==> src/rtl/cspi_pkg.sv <==
// Shared definitions for the control-SPI master: FSM encoding, idle line level
// and default timing parameters.
package cspi_pkg;

  typedef enum logic [2:0] {
    ST_IDLE  = 3'd0,
    ST_SETUP = 3'd1,
    ST_LO    = 3'd2,
    ST_HI    = 3'd3,
    ST_END   = 3'd4,
    ST_NEXT  = 3'd5,
    ST_HOLD  = 3'd6,
    ST_GAP   = 3'd7
  } cspi_st_e;

  localparam logic CSPI_MOSI_IDLE = 1'b1;
  localparam int   CSPI_HALF_DEF  = 50;
  localparam int   CSPI_GAP_DEF   = 100;
  localparam int   CSPI_CNT_W     = 16;

endpackage

==> src/rtl/cspi_halfcnt.sv <==
// Loadable down-counter; tc is high on the last cycle of a loaded interval,
// so loading N-1 on state entry gives a state that lasts exactly N cycles.
module cspi_halfcnt #(
  parameter int W = 16
) (
  input  logic         clk_sys,
  input  logic         rst,
  input  logic         load,
  input  logic [W-1:0] val,
  output logic         tc
);

  logic [W-1:0] cnt;

  always_ff @(posedge clk_sys) begin
    if (rst)              cnt <= '0;
    else if (load)        cnt <= val;
    else if (cnt != '0)   cnt <= cnt - W'(1);
  end

  assign tc = (cnt == '0);

endmodule

==> src/rtl/cspi_mst.sv <==
// Control-SPI master: bytes in on a valid/ready port, shifted out MSB first,
// miso byte returned per transfer. All cspi_* outputs are registered.
module cspi_mst
  import cspi_pkg::*;
#(
  parameter int HALF   = CSPI_HALF_DEF,
  parameter int CS_GAP = CSPI_GAP_DEF
) (
  input  logic       clk_sys,
  input  logic       rst,
  input  logic [7:0] tx_data,
  input  logic       tx_vld,
  input  logic       tx_last,
  output logic       tx_rdy,
  output logic [7:0] rx_data,
  output logic       rx_vld,
  output logic       busy,
  output logic       cspi_csn,
  output logic       cspi_sck,
  output logic       cspi_mosi,
  input  logic       cspi_miso
);

  localparam logic [CSPI_CNT_W-1:0] HALF_LD = CSPI_CNT_W'(HALF - 1);
  localparam logic [CSPI_CNT_W-1:0] GAP_LD  = CSPI_CNT_W'((CS_GAP > 0) ? CS_GAP - 1 : 0);
  localparam bit                    HAS_GAP = (CS_GAP > 0);

  cspi_st_e   st, st_nxt;
  logic [2:0] bcnt;
  logic [7:0] shift_tx, shift_tx_nxt, shift_rx;
  logic       last_f, miso_m, miso_s;
  logic       half_tc, gap_tc, half_ld, gap_ld, accept, bit_done;

  assign accept   = tx_vld & tx_rdy;
  assign bit_done = (st == ST_HI) && half_tc;
  assign half_ld  = (st_nxt != st);
  assign gap_ld   = (st_nxt == ST_GAP) && (st != ST_GAP);

  cspi_halfcnt #(.W(CSPI_CNT_W)) u_half (
    .clk_sys (clk_sys),
    .rst     (rst),
    .load    (half_ld),
    .val     (HALF_LD),
    .tc      (half_tc)
  );

  cspi_halfcnt #(.W(CSPI_CNT_W)) u_gap (
    .clk_sys (clk_sys),
    .rst     (rst),
    .load    (gap_ld),
    .val     (GAP_LD),
    .tc      (gap_tc)
  );

  always_ff @(posedge clk_sys) begin
    if (rst) st <= ST_IDLE;
    else     st <= st_nxt;
  end

  always_comb begin
    st_nxt = st;
    case (st)
      ST_IDLE:  if (accept)  st_nxt = ST_SETUP;
      ST_SETUP: if (half_tc) st_nxt = ST_HI;
      ST_LO:    if (half_tc) st_nxt = ST_HI;
      ST_HI:    if (half_tc) st_nxt = (bcnt == 3'd7) ? ST_END : ST_LO;
      ST_END:   st_nxt = last_f ? ST_HOLD : ST_NEXT;
      ST_NEXT:  if (accept)  st_nxt = ST_LO;
      // with no gap configured, csn goes straight back to IDLE
      ST_HOLD:  if (half_tc) st_nxt = HAS_GAP ? ST_GAP : ST_IDLE;
      ST_GAP:   if (gap_tc)  st_nxt = ST_IDLE;
      default:  st_nxt = ST_IDLE;
    endcase
  end

  always_comb begin
    shift_tx_nxt = shift_tx;
    if (accept)        shift_tx_nxt = tx_data;
    else if (bit_done) shift_tx_nxt = {shift_tx[6:0], 1'b0};
  end

  always_ff @(posedge clk_sys) begin
    if (rst) begin
      bcnt      <= '0;
      shift_tx  <= '0;
      shift_rx  <= '0;
      last_f    <= 1'b0;
      miso_m    <= 1'b0;
      miso_s    <= 1'b0;
      tx_rdy    <= 1'b0;
      rx_data   <= 8'hFF;
      rx_vld    <= 1'b0;
      busy      <= 1'b0;
      cspi_csn  <= 1'b1;
      cspi_sck  <= 1'b0;
      cspi_mosi <= CSPI_MOSI_IDLE;
    end else begin
      miso_m   <= cspi_miso;
      miso_s   <= miso_m;
      shift_tx <= shift_tx_nxt;
      if (accept) last_f <= tx_last;
      if (bit_done) begin
        shift_rx <= {shift_rx[6:0], miso_s};
        if (bcnt != 3'd7) bcnt <= bcnt + 3'd1;
      end
      if (st == ST_END) begin
        bcnt    <= '0;
        rx_data <= shift_rx;
      end
      rx_vld <= (st == ST_END);
      // mosi is only reloaded when a bit is about to be presented; after the
      // 8th bit it holds until the next byte or the idle level takes over
      case (st_nxt)
        ST_IDLE, ST_GAP: cspi_mosi <= CSPI_MOSI_IDLE;
        ST_SETUP, ST_LO: cspi_mosi <= shift_tx_nxt[7];
        default: ;
      endcase
      cspi_csn <= (st_nxt == ST_IDLE) || (st_nxt == ST_GAP);
      cspi_sck <= (st_nxt == ST_HI);
      tx_rdy   <= (st_nxt == ST_IDLE) || (st_nxt == ST_NEXT);
      busy     <= (st_nxt != ST_IDLE);
    end
  end

endmodule

==> config.mk <==
export PLATFORM = asap7
export DESIGN_NAME = cspi_mst
export DESIGN_NICKNAME = d
export VERILOG_FILES = /design/src/rtl/cspi_pkg.sv /design/src/rtl/cspi_halfcnt.sv /design/src/rtl/cspi_mst.sv
export SDC_FILE = /design/constraint.sdc
export NUM_CORES = 1
export LEC_CHECK = 0
export BUFFER_PORTS_ARGS = -buffer_cell BUFx2_ASAP7_75t_R
export CAP_MARGIN = 20
export CELL_PAD_IN_SITES_DETAIL_PLACEMENT = 1
export CELL_PAD_IN_SITES_GLOBAL_PLACEMENT = 2
export CORE_MARGIN = 1
export CORE_UTILIZATION = 41
export CORNER = WC
export DETAILED_ROUTE_END_ITERATION = 8
export PLACE_DENSITY = 0.88
export REMOVE_ABC_BUFFERS = 1
export SYNTH_ARGS = -nofsm -noshare
export SYNTH_HDL_FRONTEND = slang
export SYNTH_SLANG_ARGS = --single-unit
==> constraint.sdc <==
# times in ps, capacitances in fF
create_clock -name clk_sys -period 550 [get_ports clk_sys]
set_input_delay 110 -clock clk_sys [delete_from_list [all_inputs] [get_ports clk_sys]]
set_output_delay 110 -clock clk_sys [all_outputs]
set_load 5 [all_outputs]
==> results of run 1 <==
## cell type report
type | count | share of cell area [%]
Clock buffer | 13 | 4.236
Tap cell | 80 | 4.209
Inverter | 39 | 3.131
Clock inverter | 3 | 0.4999
Multi-Input combinational cell | 233 | 45.70
Timing Repair Buffer | 36 | 4.867
Sequential cell | 71 | 37.36
## worst paths after layout
kind / slack, ps / from / cells after the start / to
setup / recovery: 31 / st[0]$_SDFF_PP0_ / 8 / u_half.cnt[13]$_SDFFE_PP0P_
hold / removal: 42 / cspi_miso / 2 / miso_m$_SDFF_PP0_
setup reg to reg: 31 / st[0]$_SDFF_PP0_ / 8 / u_half.cnt[13]$_SDFFE_PP0P_
hold reg to reg: 72 / miso_m$_SDFF_PP0_ / 1 / miso_s$_SDFF_PP0_
## registers in the layout, indices dropped and copies added, names as in the netlist
name and flops:
cspi_mosi 1, cspi_csn 1, u_half.cnt 16, tx_rdy 1, st 3, bcnt 3
u_gap.cnt 16, cspi_sck 1, rx_vld 1, busy 1, miso_m 1, shift_tx 8
rx_data 8, miso_s 1, last_f 1, shift_rx 8
## stage by stage
stage | worst slack [ps] | cells | area [µm²] | util, % | hold WS (ps)
after CTS | 31.63 | 475 | 55.42 | 46.81 | 38.70
after global routing | 12.67 | 475 | 55.42 | 46.81 | 33.98
after global placement | 40.13 | 459 | 52.79 | 44.59 | 72.62
final | 31.42 | 475 | 55.42 | 46.81 | 42.42
after detailed placement | 35.27 | 459 | 52.79 | 44.59 | 72.70
after floorplan | 22.56 | 343 | 47.76 | - | 70.20
## metal layers
metal	GRT usage (%)	wire, µm
M6	0	0
M4	1.914	40
M2	14.27	360
M5	2.743	31
M7	0	0
M3	12.08	389
## cells in the final DEF, fill, tap and decap left out
master    instances
AND4x1            9
NOR2x1           18
AND2x2           35
OR2x2             1
DFFHQNx1         71
AOI221x1          1
AND4x2            4
OA21x2           23
AOI22x1           9
BUFx4             9
OA211x2          22
XOR2x2            2
BUFx3             2
BUFx4f            1
AND3x1           20
NAND2x1          23
AO21x1            9
OR4x1             4
OAI22x1           1
AND3x2            1
BUFx2            33
OR3x1            10
INVx2             2
XNOR2x2          15
AOI211x1          3
INVx5             2
AND5x1            2
OAI21x1           2
INVx1            37
INVx3             1
AND5x2            1
AO31x2            2
NOR3x1            5
BUFx5             1
AND2x4            3
BUFx24            3
NOR2x2            2
AOI21x1           6
## power by group
group / leakage (nW) / internal [mW] / switching [mW]
Sequential: 194 / 0.157 / 0.0173
Combinational: 472 / 0.0983 / 0.0771
Clock: 51.0 / 0.0708 / 0.0464
Total: 717 / 0.326 / 0.141
## cells by family (layout without fill, tap and decap cells)
| family | after synthesis | after routing |
|---|---|---|
| and+or+nand+nor | 138 | 138 |
| AOI/OAI and AO/OA | 78 | 78 |
| DFF | 71 | 71 |
| buffers and inverters | 64 | 91 |
| xor gates and xnor gates | 17 | 17 |
## worst reg2reg max path, delay by kind of cell, from the launching register on
kind,cells,stage delay [ps]
AOI/OAI and AO/OA,4,160
buffers and inverters,2,93
DFF,1,120
and+or+nand+nor,2,126
==> results.toml, run 1 <==
[timing]
finalMaxSlewViolations = 0
clock_skew_ps = 6.392
fmax_mhz = 1928
tns_ps = 0
post-route-period-util_pct = 94.29
finalHoldViolCount = 0
slew_headroom_pct = 40.67
setup_viol = 0
rsz0062_at_grt = "no"
fin_crit_ps = 518.6
tightestPinTransition_ps = 189.9

[logic_synthesis]
synthXorXnorAreaFrac_pct = 5.471
ys_ff_latch = 71
synth.avg_cell_area_um2 = 0.1354
synth.largest_area_cell = "DFFHQNx1"
synth_comb_area_leader = "simple AND/OR/NAND/NOR gates"
ys.warnings.count = 1
yosysUniqueCellTypes = 33
ys.flop_type = "DFFHQNx1"
yosysMostFrequentCell = "DFFHQNx1"
ys_seq_area_share_pct = 41.54
synth_top_area_share_pct = 41.54
synthArstFlopShare_pct = 0
synthTopCellsByArea = "DFFHQNx1 42%, AND2x2 6.1%, OA211x2 5.1%"
ys_top_cells_by_count = "71 x DFFHQNx1, 37 x INVx1, 35 x AND2x2, 23 x NAND2x1, 23 x OA21x2"
yosys.area_share.adder_pct = 0
syn_inst = 368
synthSimpleGateAreaFrac_pct = 26.71
syn_area_um2 = 49.83
synth_compound_area_share_pct = 18.64

[setup_path]
cp_cell_sequence = "INVx2 > OA211x2 > OR3x1 > OR4x1 > OA21x2 > AOI211x1 > BUFx3 > OA21x2"
path_delay_family = "compound AO/OA/AOI/OAI gates"
worst-path-buf-inv = 2
crit_top_cell = "OA21x2"
cp.arrival_ps = 591
worstPathRequired_ps = 623
worstSetupPathType = "reg -> reg"
crit_fanout = 13
setup.worst_path.start_class = "register"
cp_slowest_cell = "DFFHQNx1"
critPathMaxStageDelay_ps = 120
crit_path_end_kind = "register"

[place]
dp_hpwl_um = 601.4
gp_congestion = 0.5259
numPortBuffers = 26

[status]
status = "completed"

[pwr]
power.total_mw = 0.4676
leakagePower_nw = 717.4
p_per_area_nw_per_um2 = 8438
peakVddDrop_mv = 4.695

[detailed_routing]
routedWlPerCell_um = 1.728
via_count = 3069
drt_first_pass_iters = 4
drtAntennaViolNets = 0
dr.first_iter.drc_count = 53
route.detailed.drc = 0
routed_wl_um = 821
drt-vias-per-instance = 6.461

[floorplan]
die_area_um2 = 169.6
rows = 40
io_pins = 27
die_y_um = 13.02
initial_core_util_pct = 42.09
core_um2 = 118.4
die_width_um = 13.02

[cts]
clk_pin_slew_ps = 37
cts_tree = "done"
clockBufferDepth = 2
clk_latency_ps = 93
numClockSinks = 71
clockRootBuffer = "BUFx4"
cts_setup_buffers = 0
ctsResizeCount = 0
cts_made_buffers = 9
cts_hold_buf = 0
htreeDepth = 3

[layout]
num-nets-final = 403
antenna_cells = 0
regArea_um2 = 20.70
area_delta_synth_final_pct = 11.21
multi_input_area_um2 = 25.33
layout-drive-gt1-share_pct = 41.77
nFillCells = 744

[job]
maxCapViolCount = 0

[global_routing]
grt_max_degree = 27
grt_pass1_wl_um = 1378
grt_usage_pct = 6.309
grt_pass1_vias = 2997
grt_overflow = 0

[min_path]
hold_class = "in -> reg"
(Power assumes the default switching activity.)
==> run 2, diff against run 1 <==
--- a/config.mk
+++ b/config.mk
@@ -10,10 +10,10 @@
 export CELL_PAD_IN_SITES_DETAIL_PLACEMENT = 1
 export CELL_PAD_IN_SITES_GLOBAL_PLACEMENT = 2
 export CORE_MARGIN = 1
-export CORE_UTILIZATION = 41
+export CORE_UTILIZATION = 37
 export CORNER = WC
 export DETAILED_ROUTE_END_ITERATION = 8
-export PLACE_DENSITY = 0.88
+export PLACE_DENSITY = 0.84
 export REMOVE_ABC_BUFFERS = 1
 export SYNTH_ARGS = -nofsm -noshare
 export SYNTH_HDL_FRONTEND = slang
==> constraint.sdc (replaced) <==
# times in ps, capacitances in fF
create_clock -name clk_sys -period 470 [get_ports clk_sys]
set_input_delay 94 -clock clk_sys [delete_from_list [all_inputs] [get_ports clk_sys]]
set_output_delay 94 -clock clk_sys [all_outputs]
set_load 5 [all_outputs]
==> run 2 against run 1 <==
  * Fmax rose by 11%
  * Worst setup slack got worse by 29 ps
  * Via count grew 7.4%
  * Clock power is essentially flat
  * Critical path depth unchanged
  * Total power is 19% higher
  * Combinational power is 38% higher
  * Clock skew grew 0.37 ps
  * Sequential power grew 13%
  * Register-to-register slack worse by 29 ps
  * Core utilization shrank 1.4 points
  * Die area is 9.1% higher
==> results.toml, run 2 (synthesis results as in run 1) <==
[timing]
slew_headroom_pct = 61.90
finalMaxSlewViolations = 0
tightestPinTransition_ps = 121.9
fmax_mhz = 2138
setup_viol = 0
clock_skew_ps = 6.763
post-route-period-util_pct = 99.51
rsz0062_at_grt = "yes"
finalHoldViolCount = 0
fin_crit_ps = 467.7
whs_ps = 22.33

[place]
place_inst = 511
placed_cell_area_um2 = 56.50
dp_hpwl_um = 649.4
gp_congestion = 0.5215
numPortBuffers = 26

[floorplan]
die_y_um = 13.61
die_width_um = 13.61
rows = 42
initial_core_util_pct = 38.03
core_um2 = 131.0
die_area_um2 = 185.1
io_pins = 27

[detailed_routing]
wl_m2_um = 367
drt-vias-per-instance = 6.149
drt_first_pass_iters = 4
via_count = 3296
route.detailed.drc = 0
routedWlPerCell_um = 1.623
wl_m4_um = 42
drtAntennaViolNets = 0
dr.first_iter.drc_count = 71
dr_wl_m3_um = 433
routed_wl_um = 870

[status]
status = "completed"

[cts]
htreeDepth = 3
clk_pin_slew_ps = 35
clockBufferDepth = 2
cts_tree = "done"
clockRootBuffer = "BUFx4"
numClockSinks = 71
clk_latency_ps = 93
cts_made_buffers = 9

[min_path]
hold_class = "in -> reg"
hold_end = "miso_s$_SDFF_PP0_"
holdPathStages = 2
min_from = "rst"

[global_routing]
grtUsagem4_pct = 2.131
grt_usage_pct = 6.146
grt_pass1_wl_um = 1444
grt_overflow = 0
busiest_layer = "M2"
grt_max_degree = 16
use_m3_pct = 12.39
grt_pass1_vias = 3222
m2_usage_pct = 13.11

[pwr]
peakVddDrop_mv = 2.968
p_per_area_nw_per_um2 = 9312
leakagePower_nw = 799.8
power.total_mw = 0.5545

[job]
maxCapViolCount = 0

[layout]
area_delta_synth_final_pct = 19.49
final_area_um2 = 59.54
finalNonFillerCells = 536
layout-drive-gt1-share_pct = 49.56
layout_common_cells = "87 x BUFx2, 71 x DFFHQNx1, 37 x INVx1"
reg_top3 = "u_gap.cnt: 16 flops, u_half.cnt: 16 flops"
final_common_cell = "BUFx2"
multi_input_area_um2 = 25.50
antenna_cells = 0
num-nets-final = 460
regArea_um2 = 20.70
nFillCells = 838
utilization_pct = 45.44

[setup_path]
rr_worst_depth = 8
worst-path-buf-inv = 2
setup.worst_path.start_class = "register"
ff2ff_setup_slack_ps = 2
worstPathRequired_ps = 556
path_delay_family = "simple AND/OR/NAND/NOR gates"
critPathMaxStageDelay_ps = 107
cp.arrival_ps = 554
worstSetupPathType = "reg -> reg"
cp_slowest_cell = "DFFHQNx1"
crit_path_end_kind = "register"
reg2reg_from = "st[0]$_SDFF_PP0_"
crit_fanout = 8
cp_cell_sequence = "INVx2 > BUFx2 > AND3x1 > AND4x2 > OR3x1 > AND3x4 > NOR2x2 > OA211x2"
reg2reg_to = "u_gap.cnt[15]$_SDFFE_PP0P_"
-- run 2: cell count changes in the layout (fill, tap and decap cells not counted), moves of 2 or more --
cell	before	now
BUFx10	0	2
BUFx2	33	87
BUFx24	3	1
BUFx3	2	4
BUFx6f	0	2
-- run 2: worst max path at each step --
stage	start	endpoint	slack, ps	cells past startpoint
after floorplan	st[0]$_SDFF_PP0_	u_half.cnt[12]$_SDFFE_PP0P_	-57	7
after global placement	tx_vld	u_half.cnt[13]$_SDFFE_PP0P_	-2	9
after detailed placement	tx_vld	u_half.cnt[8]$_SDFFE_PP0P_	-4	9
after CTS	st[1]$_SDFF_PP0_	u_half.cnt[8]$_SDFFE_PP0P_	-0.2	8
after global routing	st[1]$_SDFF_PP0_	u_half.cnt[8]$_SDFFE_PP0P_	-10	9
final	st[0]$_SDFF_PP0_	u_gap.cnt[15]$_SDFFE_PP0P_	2	8
-- run 2: cell type report --
class | instances | area share [%]
sequential | 71 | 34.77
tap | 84 | 4.114
multi-input combinational | 233 | 42.83
timing repair buffer | 93 | 11.73
clock inverter | 2 | 0.2938
clock buffer | 14 | 3.355
inverter | 39 | 2.914
-- run 2: worst register-to-register path, delay by kind of cell, from the launching register on --
kind / cells / stage delay [ps]
buffers and inverters: 2 / 58
and+or+nand+nor: 5 / 229
AOI/OAI and AO/OA: 1 / 69
DFF: 1 / 107
-- run 2: report_power, final --
| group | total (mW) | leakage [nW] | switching [mW] | internal (mW) |
|---|---|---|---|---|
| registers | 0.197 | 194 | 0.0129 | 0.184 |
| logic | 0.242 | 566 | 0.105 | 0.136 |
| clock network | 0.115 | 39.8 | 0.0500 | 0.0652 |
| total | 0.554 | 800 | 0.168 | 0.386 |
-- run 2: timing repair --
item                       4_1_cts  5_1_grt
resized for setup                2        3
setup buffers                    1        8
pin swaps                        1        4
hold buffers                     0        0
setup endpoints to repair       12       27
hold endpoints to repair         0        0
-- run 2: stage by stage --
stage	setup slack, ps	setup TNS [ps]
global route	-10.12	-115.6
finish	2.305	0
detailed placement	-3.593	-24.68
global placement	-2.228	-16.07
CTS	-0.2194	-0.2194
floorplan	-57.44	-1157
-- run 2: layer usage --
layer	up-vias	share of wire, %
M1	1397	-
M5	0	3.1
M6	0	0
M4	28	4.8
M7	-	0
M2	1782	42
M3	89	50
==> run 3, diff against run 2 <==
--- a/config.mk
+++ b/config.mk
@@ -9,6 +9,7 @@
 export CAP_MARGIN = 20
 export CELL_PAD_IN_SITES_DETAIL_PLACEMENT = 1
 export CELL_PAD_IN_SITES_GLOBAL_PLACEMENT = 2
+export CORE_ASPECT_RATIO = 1.75
 export CORE_MARGIN = 1
 export CORE_UTILIZATION = 37
 export CORNER = WC
==> run 3 against run 2 <==
  * Worst setup slack got worse by 0.92 ps
  * Wire length grew 4.4%
  * Worst hold slack improved by 6.4 ps
  * Sequential cell count unchanged
  * Clock power grew 5%
  * Count of clock-buffer cells in the layout is 2 lower
  * Die area increased by 0.98%
  * Core utilization increased by 0.70 points
  * Critical endpoint unchanged
  * Largest power group unchanged
==> results.toml, run 3 (synthesis results as in run 1) <==
[global_routing]
grt_pass1_wl_um = 1491
grt_usage_pct = 6.230
grt_overflow = 0
grt_max_degree = 22
grt_pass1_vias = 3404

[detailed_routing]
via_count = 3280
route.detailed.drc = 0
drt-vias-per-instance = 5.805
dr.first_iter.drc_count = 52
drtAntennaViolNets = 0
routedWlPerCell_um = 1.607
drt_first_pass_iters = 2
routed_wl_um = 908

[pwr]
p_per_area_nw_per_um2 = 9315
power.total_mw = 0.5650
leakagePower_nw = 811.2
peakVddDrop_mv = 2.866

[min_path]
holdPathStages = 2
hold_end = "miso_m$_SDFF_PP0_"
hold_class = "in -> reg"
min_from = "cspi_miso"

[status]
status = "completed"

[setup_path]
crit_path_end_kind = "register"
cp_cell_sequence = "OA211x2 > OR3x1 > OR4x1 > AND3x4 > NOR2x2 > OA211x2"
rr_worst_depth = 6
setup.worst_path.start_class = "register"
reg2reg_from = "st[1]$_SDFF_PP0_"
worstPathRequired_ps = 542
path_delay_family = "simple AND/OR/NAND/NOR gates"
cp_slowest_cell = "DFFHQNx1"
ff2ff_setup_slack_ps = 1
critPathMaxStageDelay_ps = 111
worst-path-buf-inv = 0
crit_fanout = 8
crit_top_cell = "OA211x2"
reg2reg_to = "u_gap.cnt[15]$_SDFFE_PP0P_"
worstSetupPathType = "reg -> reg"
cp.arrival_ps = 541

[place]
numPortBuffers = 26
placed_cell_area_um2 = 57.46
dp_hpwl_um = 699.7
gp_congestion = 0.5587

[floorplan]
die_area_um2 = 186.9
rows = 56
io_pins = 27
core_um2 = 131.5
initial_core_util_pct = 37.91
die_width_um = 10.77
die_y_um = 17.35

[timing]
tightestPinTransition_ps = 157.2
finalHoldViolCount = 0
fmax_mhz = 2134
post-route-period-util_pct = 99.71
setup_viol = 0
finalMaxSlewViolations = 0
rsz0062_at_grt = "yes"
clock_skew_ps = 6.876
whs_ps = 28.69
slew_headroom_pct = 50.89
fin_crit_ps = 468.6

[layout]
layout-drive-gt1-share_pct = 49.89
utilization_pct = 46.14
reg_top3 = "u_gap.cnt: 16 flops, u_half.cnt: 16 flops"
final_common_cell = "BUFx2"
final_area_um2 = 60.65
area_delta_synth_final_pct = 21.71
layout_common_cells = "88 x BUFx2, 71 x DFFHQNx1, 37 x INVx1"
antenna_cells = 0
num-nets-final = 461

[cts]
clockRootBuffer = "BUFx4"
cts_made_buffers = 9
htreeDepth = 3
clk_pin_slew_ps = 36
clockBufferDepth = 2
clk_latency_ps = 92
cts_tree = "done"
cts_hold_buf = 0
numClockSinks = 71

[job]
maxCapViolCount = 0
[run 3: worst max path at each step]
stage | from | to | slack [ps] | depth (start not counted)
after floorplan | st[0]$_SDFF_PP0_ | u_half.cnt[12]$_SDFFE_PP0P_ | -57 | 7
after global placement | tx_vld | u_half.cnt[7]$_SDFFE_PP0P_ | 0.4 | 9
after detailed placement | tx_vld | u_half.cnt[2]$_SDFFE_PP0P_ | -0.9 | 9
after CTS | u_gap.cnt[13]$_SDFFE_PP0P_ | u_gap.cnt[15]$_SDFFE_PP0P_ | 0.02 | 8
after global routing | u_gap.cnt[8]$_SDFFE_PP0P_ | u_gap.cnt[15]$_SDFFE_PP0P_ | -12 | 8
final | st[1]$_SDFF_PP0_ | u_gap.cnt[15]$_SDFFE_PP0P_ | 1 | 6
[run 3: layout make-up]
class                      count  area, µm²
clock buffer                  12      1.910
clock inverter                 4     0.3645
fill                         861      70.80
inverter                      39      1.735
multi-input combinational    233      25.56
sequential                    71      20.70
tap                          112      3.266
timing repair buffer          94      7.115
[run 3: metrics by stage]
stage                     setup slack, ps  cells  TNS (ps)
after floorplan                    -57.44    343     -1157
after global placement             0.4421    541         0
after detailed placement          -0.9016    541    -2.855
after CTS                         0.01554    560         0
after global routing               -11.52    565    -129.5
final                               1.382    565         0
[run 3: power by group]
| part | switching (mW) | internal (mW) |
|---|---|---|
| Sequential | 0.0126 | 0.184 |
| Clock | 0.0536 | 0.0671 |
| Combinational | 0.108 | 0.139 |
[run 3: timing repair]
action                                 CTS  global route
pin swaps                                0             5
setup buffers                            3             5
endpoints found under the hold margin    0             0
setup endpoints to repair                1            26
resized for setup                        0             8
[run 3: layer usage]
metal,share of wire [%],vias up,wire length (µm),global-route usage (%)
M7,0,-,0,0
M6,0,0,0,0
M5,3.0,0,27,2.341
M2,36,1786,330,11.41
M3,58,64,523,14.79
M4,3.0,31,27,1.266
M1,-,1399,-,-
